## src/rtl/instr_loader.sv

```systemverilog
// instr_loader: boot-time program loader for the core's instruction memory.
// Takes a framed byte stream (16-bit big-endian word count, 4*N payload bytes
// MSB first, one XOR checksum byte), writes each assembled 32-bit word to the
// instruction memory, and keeps the core in reset until a frame whose
// checksum matches has been loaded.
module instr_loader #(
  parameter int DATA_WIDTH      = 32,
  parameter int INSTR_MEM_DEPTH = 1024
) (
  input  logic                  CLK,
  input  logic                  RST,
  input  logic                  start,
  input  logic [7:0]            in_byte,
  input  logic                  in_valid,
  output logic                  in_ready,
  output logic                  WE,
  output logic [31:0]           A,
  output logic [DATA_WIDTH-1:0] WD,
  output logic                  core_rst,
  output logic                  done,
  output logic                  error,
  output logic [15:0]           words_loaded
);

  typedef enum logic [2:0] {
    ST_IDLE   = 3'd0,
    ST_HDR_HI = 3'd1,
    ST_HDR_LO = 3'd2,
    ST_DATA   = 3'd3,
    ST_WRITE  = 3'd4,
    ST_CHECK  = 3'd5,
    ST_DONE   = 3'd6,
    ST_ERROR  = 3'd7
  } state_t;

  state_t        state_q, state_d;
  logic [15:0]   n_q, n_d;              // word count from the header
  logic [1:0]    byte_idx_q, byte_idx_d; // byte position inside the current word
  logic [23:0]   word_q, word_d;        // first three bytes of the current word
  logic [7:0]    csum_q, csum_d;        // running XOR of payload bytes
  logic [15:0]   wl_q, wl_d;            // words written so far (also next word index)
  logic [31:0]   a_q, a_d;
  logic [31:0]   wd_q, wd_d;
  logic          we_q, we_d;
  logic          rdy_q, rdy_d;
  logic          core_rst_q, core_rst_d;
  logic          done_q, done_d;
  logic          error_q, error_d;

  logic          accept;
  logic [15:0]   n_full;

  // A byte is consumed only when the registered ready is up.
  assign accept = in_valid && rdy_q;
  // Complete header value as it will be once the low byte is taken.
  assign n_full = {n_q[15:8], in_byte};

  // Next-state, datapath and word-assembly logic.
  always_comb begin
    state_d    = state_q;
    n_d        = n_q;
    byte_idx_d = byte_idx_q;
    word_d     = word_q;
    csum_d     = csum_q;
    wl_d       = wl_q;
    a_d        = a_q;
    wd_d       = wd_q;

    case (state_q)
      ST_IDLE, ST_DONE, ST_ERROR: begin
        // A new frame starts from a clean slate; the previous count stays
        // visible until then.
        if (start) begin
          state_d    = ST_HDR_HI;
          wl_d       = 16'd0;
          csum_d     = 8'd0;
          byte_idx_d = 2'd0;
        end
      end

      ST_HDR_HI: begin
        if (accept) begin
          n_d     = {in_byte, n_q[7:0]};
          state_d = ST_HDR_LO;
        end
      end

      ST_HDR_LO: begin
        if (accept) begin
          n_d = n_full;
          if ({16'd0, n_full} > 32'(INSTR_MEM_DEPTH)) begin
            state_d = ST_ERROR;
          end else if (n_full == 16'd0) begin
            state_d = ST_CHECK;
          end else begin
            state_d = ST_DATA;
          end
        end
      end

      ST_DATA: begin
        if (accept) begin
          csum_d     = csum_q ^ in_byte;
          byte_idx_d = byte_idx_q + 2'd1;
          if (byte_idx_q == 2'd3) begin
            // Fourth byte completes the word: present it to the memory
            // together with its byte address in the following cycle.
            wd_d    = {word_q, in_byte};
            a_d     = {14'd0, wl_q, 2'b00};
            wl_d    = wl_q + 16'd1;
            state_d = ST_WRITE;
          end else begin
            word_d = {word_q[15:0], in_byte};
          end
        end
      end

      ST_WRITE: begin
        // wl_q was already advanced past this word.
        if (wl_q == n_q) begin
          state_d = ST_CHECK;
        end else begin
          state_d = ST_DATA;
        end
      end

      ST_CHECK: begin
        if (accept) begin
          if (in_byte == csum_q) begin
            state_d = ST_DONE;
          end else begin
            state_d = ST_ERROR;
          end
        end
      end

      default: state_d = ST_IDLE;
    endcase
  end

  // Output decode from the upcoming state so every output is a flop that
  // lines up with the state it belongs to.
  always_comb begin
    rdy_d      = (state_d == ST_HDR_HI) || (state_d == ST_HDR_LO) ||
                 (state_d == ST_DATA)   || (state_d == ST_CHECK);
    we_d       = (state_d == ST_WRITE);
    core_rst_d = (state_d != ST_DONE);
    done_d     = (state_d == ST_DONE);
    error_d    = (state_d == ST_ERROR);
  end

  // State and registered outputs; reset aborts any frame in flight.
  always_ff @(posedge CLK or posedge RST) begin
    if (RST) begin
      state_q    <= ST_IDLE;
      n_q        <= 16'd0;
      byte_idx_q <= 2'd0;
      word_q     <= 24'd0;
      csum_q     <= 8'd0;
      wl_q       <= 16'd0;
      a_q        <= 32'd0;
      wd_q       <= 32'd0;
      we_q       <= 1'b0;
      rdy_q      <= 1'b0;
      core_rst_q <= 1'b1;
      done_q     <= 1'b0;
      error_q    <= 1'b0;
    end else begin
      state_q    <= state_d;
      n_q        <= n_d;
      byte_idx_q <= byte_idx_d;
      word_q     <= word_d;
      csum_q     <= csum_d;
      wl_q       <= wl_d;
      a_q        <= a_d;
      wd_q       <= wd_d;
      we_q       <= we_d;
      rdy_q      <= rdy_d;
      core_rst_q <= core_rst_d;
      done_q     <= done_d;
      error_q    <= error_d;
    end
  end

  assign in_ready     = rdy_q;
  assign WE           = we_q;
  assign A            = a_q;
  assign WD           = wd_q[DATA_WIDTH-1:0];
  assign core_rst     = core_rst_q;
  assign done         = done_q;
  assign error        = error_q;
  assign words_loaded = wl_q;

endmodule

```

## config.mk

```make
export PLATFORM = ihp-sg13g2
export DESIGN_NAME = instr_loader
export DESIGN_NICKNAME = d
export VERILOG_FILES = /design/src/rtl/instr_loader.sv
export SDC_FILE = /design/constraint.sdc
export NUM_CORES = 1
export LEC_CHECK = 0
export BUFFER_PORTS_ARGS = -buffer_cell sg13g2_buf_2
export CAP_MARGIN = 20
export CORE_ASPECT_RATIO = 1.25
export CORE_MARGIN = 35
export CORE_UTILIZATION = 45
export CTS_CLUSTER_DIAMETER = 100
export DETAILED_ROUTE_END_ITERATION = 8
export PLACE_DENSITY = 0.82
export SKIP_CTS_REPAIR_TIMING = 1
export SLEW_MARGIN = 20
export SYNTH_ARGS = -nofsm -noshare
export SYNTH_HDL_FRONTEND = slang
export SYNTH_SLANG_ARGS = --single-unit
```

## constraint.sdc

```tcl
create_clock -name CLK -period 2.45 [get_ports CLK]
set_input_delay 0.3675 -clock CLK [delete_from_list [all_inputs] [get_ports CLK]]
set_output_delay 0.3675 -clock CLK [all_outputs]
set_load 0.05 [all_outputs]
```

==> results of run 1 <==
==> worst paths after layout <==
| check | from | end | slack, ns | depth (start not counted) |
|---|---|---|---|---|
| max reg2reg | state_q[0]$_DFF_PP0_ | WD[3]$_DFFE_PP0P_ | 0.75 | 6 |
| max in group asynchronous | RST | A[9]$_DFFE_PP0P_ | 1.39 | 5 |
| min | in_byte[5] | csum_q[5]$_DFFE_PP0P_ | 0.27 | 3 |
| max | state_q[0]$_DFF_PP0_ | WD[3]$_DFFE_PP0P_ | 0.75 | 6 |
| min reg2reg | A[7]$_DFFE_PP0P_ | A[7]$_DFFE_PP0P_ | 0.30 | 2 |
| min in group asynchronous | RST | word_q[12]$_DFFE_PP0P_ | 0.28 | 2 |
==> power by group <==
| group | switching, mW | internal, mW |
|---|---|---|
| sequential | 0.268 | 3.45 |
| combinational | 0.698 | 0.539 |
| clock | 0.741 | 1.94 |
| total | 1.71 | 5.92 |
==> cells by family after synthesis <==
kind of cell	count (synthesis)	synth area share
AO/OA/AOI/OAI	49	0.04710
XOR/XNOR	36	0.05100
buffers and inverters	60	0.07154
flip-flops	122	0.5833
multiplexers	79	0.1403
other	1	0.0007083
AND/OR/NAND/NOR	120	0.1061
==> sequential cells by signal, indices dropped and copies added, names as in the netlist <==
| register | flops |
|---|---|
| WE | 1 |
| n_q | 16 |
| byte_idx_q | 2 |
| done | 1 |
| csum_q | 8 |
| words_loaded | 16 |
| error | 1 |
| word_q | 24 |
| state_q | 3 |
| WD | 32 |
| core_rst | 1 |
| A | 16 |
| in_ready | 1 |
==> per-stage QoR <==
step / worst slack, ns / util / total power [mW] / hold WS [ns]
global placement: 0.7596 / 0.4885 / 4.899 / 0.2800
CTS: 0.7483 / 0.5586 / 7.657 / 0.2500
detailed placement: 0.6682 / 0.4885 / 4.966 / 0.2823
finish: 0.7488 / 0.5586 / 7.631 / 0.2692
global route: 0.6497 / 0.5586 / 7.882 / 0.2356
floorplan: 0.8044 / - / 4.678 / 0.2796
==> layout make-up <==
type,instances,area share
Clock inverter,6,0.002667
Timing Repair Buffer,120,0.08311
Tie cell,16,0.009481
Sequential cell,122,0.4880
Inverter,12,0.005778
Clock buffer,49,0.1228
Multi-Input combinational cell,284,0.2881
==> routing by layer <==
metal / global-route usage / up-vias / part of all wire
Metal1: - / 1941 / -
Metal2: 0.1509 / 1734 / 0.59
Metal3: 0.07550 / 98 / 0.39
Metal4: 0.0003500 / 3 / 0.024
Metal5: 0 / - / 0.00095
==> cell usage in the layout (no fill, tap or decap), types with 5 or more instances in the layout <==
cell / instances
dfrbpq_1: 122
buf_2: 81
mux2_1: 77
buf_1: 39
o21ai_1: 38
buf_8: 33
nand2_1: 32
xor2_1: 32
nor2_1: 31
tielo: 16
buf_16: 16
inv_1: 15
nand2b_1: 9
nand3_1: 7
and2_1: 6
nand4_1: 5
nor2b_1: 5
nor4_1: 5
==> worst max-delay path: cells and delay by family (launching register included) <==
family | cells | cell delay (ns)
buffers and inverters | 3 | 0.62
and+or+nand+nor | 2 | 0.52
DFF | 1 | 0.26
muxes | 1 | 0.19
==> results.cfg, run 1 <==
[outcome]
status = finished, violations left
violations = fanout limit

[worst_setup_path]
cp.required_ns = 2.70
crit_slowest_cell = nand3b_1
slowest_delay_ns = 0.27
worstPathCellList = nand3b_1 > or2_1 > buf_1 > buf_1 > buf_1 > mux2_2
path_common_cell = buf_1
path_max_fanout = 8
endpoint_kind = register
start_kind = register
critPathArrivalTime_ns = 1.95
path_class = register to register

[clock_tree]
cts_buffers = 49
clk_path_buf_depth = 3
cts_root_buf = buf_8
clk_latency_ns = 0.37
cts_sinks = 122
clk_pin_slew_ns = 0.02
cts_tree = done
h-tree-depth = 5

[logic_synthesis]
synth_seq_cells = 122
syn-cell-area_sq_um = 10250
yosysSeqAreaShare = 0.5833
synth.area.top_cells = dfrbpq_1, mux2_1, xor2_1
yosys.area.top_type = dfrbpq_1
synth_common_cells = dfrbpq_1, mux2_1, o21ai_1
synth.distinct_cells = 37
synth_area_per_cell_sq_um = 21.94
synth.top_cell.area_share = 0.5833
synth_most_common_cell = dfrbpq_1
yosys_warnings = 1
postSynthCellCount = 467
ys.flop_type = dfrbpq_1

[route]
drt-metal2-wl_mm = 11.78
drtIter0Drc = 176
wl_per_cell_um = 32.79
drt_wl_total_mm = 19.97
drc = 0
viasPerCell = 6.200
firstDrtPassIters = 4
drtAntennaViolNets = 0
vias = 3776
wl_metal3_mm = 7.692
metal4_length_um = 474

[timing]
max_slew_margin = 0.8398
max_slew.worst_pin.slew_ns = 0.4018
final.min_clock_period_ns = 1.701
hold_violations = 0
drv_fanout = 1
rsz0062_at_grt = false
fin_skew_ns = 0.01100
maxSlewViolCount = 0
post-route-period-util = 0.6944
setup-tns-final_ns = 0
setup_violations = 0
max_freq_ghz = 0.5878

[placement]
placed_area_sq_um = 10710
place_inst = 554
numPortBuffers = 80
dp_hpwl_mm = 15.24
place_congestion = 0.5241

[floorplanning]
initial_core_util = 0.4674
die_x_um = 205.0
die_height_um = 238.7
core-area_sq_um = 21920
num_io_pins = 97
die_area_sq_um = 48930
std_cell_rows = 43
n_tap_cell = 0

[finish]
multi_input_area_sq_um = 3529
drive_gt1_frac = 0.2397
fin_nets = 617
n_antenna_cell = 0
fillCellCount = 1088
final_cells = 609
stdcell_area_sq_um = 12250
final-seq-area_sq_um = 5977
area_delta_synth_final_pct = 19.53

[run]
drv_cap = 0

[power_and_ir_drop]
p_leak_nw = 710.4
cellPowerDensity_nw_per_um2 = 623.1
peakVddDrop_uv = 3805

[grt]
antenna_found_initial = 0
grt_usage = 0.05477
grt_pass1_vias = 3865
grt_start_max_net_pins = 17
grt.overflow.total = 0
grt_pass1_wl_mm = 29.94

[hold_path]
hp-class = input pin to register
Note: power is estimated with default switching activity, not from simulation.
==> inputs of run 2 (changes only) <==
==> constraint.sdc (replaced) <==
create_clock -name CLK -period 1.46 [get_ports CLK]
set_input_delay 0.219 -clock CLK [delete_from_list [all_inputs] [get_ports CLK]]
set_output_delay 0.219 -clock CLK [all_outputs]
set_load 0.05 [all_outputs]
==> run 2 against run 1 <==
The flow still finishes with violations (fanout limit). Maximum frequency rose by 25%. Register-to-register slack got worse by 0.65 ns. Clock-buffer cell count did not move. Wire length rose by 4.9%. Global-route usage rose by 0.25 points. Critical endpoint is now WD[17]$_DFFE_PP0P_. Largest cell class unchanged.
==> results.cfg, run 2 (synthesis results as in run 1) <==
[grt]
grt_pass1_vias = 4127
grt_start_max_net_pins = 17
antenna_found_initial = 0
grt_pass1_wl_mm = 31.48
grt_usage = 0.05731
grt.overflow.total = 0

[route]
metal4_length_mm = 1.145
drt-metal2-wl_mm = 11.86
wl_metal3_mm = 7.928
drt_wl_total_mm = 20.95
drtAntennaViolNets = 0
vias = 3983
wl_per_cell_um = 32.89
drtIter0Drc = 248
drc = 0
viasPerCell = 6.253
firstDrtPassIters = 4

[worst_setup_path]
worstPathCellList = nand4_1 > or2_1 > buf_2 > buf_4 > buf_2 > mux2_1
crit_slowest_cell = dfrbpq_1
path_common_cell = buf_2
crit_start = byte_idx_q[1]$_DFFE_PP0P_
path_class = register to register
reg2reg_depth = 6
endpoint_kind = register
crit_path_end = WD[17]$_DFFE_PP0P_
reg2reg_from = byte_idx_q[1]$_DFFE_PP0P_
start_kind = register
cp.required_ns = 1.70
critPathArrivalTime_ns = 1.60
worstReg2RegEnd = WD[17]$_DFFE_PP0P_
path_max_fanout = 8
slowest_delay_ns = 0.23
reg2reg_slack_ns = 0.10

[outcome]
status = finished, violations left
violations = fanout limit

[clock_tree]
h-tree-depth = 5
clk_latency_ns = 0.37
cts_root_buf = buf_8
cts_sinks = 122
cts_buffers = 49
cts_tree = done
clk_pin_slew_ns = 0.03
clk_path_buf_depth = 3

[finish]
area_delta_synth_final_pct = 22.51
stdcell_area_sq_um = 12550
final_cell_mix = dfrbpq_1, buf_2, mux2_1
largest_reg_flops = 32
final_core_util = 0.5725
fin_nets = 645
drive_gt1_frac = 0.2465
n_antenna_cell = 0
final_common_cell = dfrbpq_1

[power_and_ir_drop]
peakVddDrop_uv = 10430
total_power_mw = 12.93
p_leak_nw = 697.7
cellPowerDensity_nw_per_um2 = 1030

[floorplanning]
std_cell_rows = 43
n_tap_cell = 0
num_io_pins = 97
die_height_um = 238.7
initial_core_util = 0.4674
die_x_um = 205.0
core-area_sq_um = 21920
die_area_sq_um = 48930

[timing]
setup_violations = 0
max_slew.worst_pin.slew_ns = 0.2776
setup-tns-final_ns = 0
drv_fanout = 1
max_slew_margin = 0.8893
rsz0062_at_grt = false
final.min_clock_period_ns = 1.358
max_freq_ghz = 0.7365
fin_skew_ns = 0.007977
hold_violations = 0
maxSlewViolCount = 0
post-route-period-util = 0.9299

[hold_path]
hp-class = input pin to async pin

[placement]
dp_hpwl_mm = 16.09
placed_area_sq_um = 11010
place_congestion = 0.5177
numPortBuffers = 80

[run]
drv_cap = 0
-- run 2: cell types whose count changed in the layout (fill, tap and decap cells not counted) --
cell   before  now
buf_1      39   56
buf_2      81   86
buf_4       0    1
buf_8      33   38
inv_2       3    2
inv_4       0    1
-- run 2: cell type report --
type,count,area (sq um)
multi-input cells,284,3529
fillers,1069,9371
tie cells,16,116.1
clock inverters,6,32.66
clock buffers,49,1504
inverters,12,74.39
repair buffers,148,1319
flip-flops and latches,122,5977
-- run 2: how the worst min path moves through the flow --
stage                                   start  cells past startpoint  slack, ns               endpoint
final                                     RST                      2       0.08  word_q[9]$_DFFE_PP0P_
after global routing                      RST                      2       0.06  word_q[9]$_DFFE_PP0P_
after CTS                                 RST                      2       0.07  word_q[9]$_DFFE_PP0P_
after detailed placement     A[7]$_DFFE_PP0P_                      2       0.28       A[7]$_DFFE_PP0P_
after global placement       A[7]$_DFFE_PP0P_                      2       0.27       A[7]$_DFFE_PP0P_
after floorplan           n_q[15]$_DFFE_PP0P_                      2       0.28    n_q[15]$_DFFE_PP0P_
-- run 2: metal layers --
layer   GRT usage  up-vias  part of all wire
Metal3    0.07844      165              0.38
Metal4   0.002975        4             0.055
Metal2     0.1559     1814              0.57
Metal1          -     2000                 -
Metal5          0        -           0.00076
-- run 2: stage by stage --
stage	std cells	setup WS (ns)	hold slack [ns]
after floorplan	482	0.03468	0.2796
after global placement	581	0.1457	0.2740
after detailed placement	582	0.02279	0.2796
after CTS	637	0.03786	0.06683
after global routing	637	0.03507	0.06046
final	637	0.1023	0.08174
-- run 2: where the power goes --
part / internal [mW] / switching, mW
logic: 0.969 / 1.20
clock network: 3.25 / 1.27
registers: 5.78 / 0.454
-- run 2: critical path: cells and delay by family, from the launching register on --
kind,cells,cell delay (ns)
buffers and inverters,3,0.44
flip-flops,1,0.23
multiplexers,1,0.16
AND/OR/NAND/NOR,2,0.42
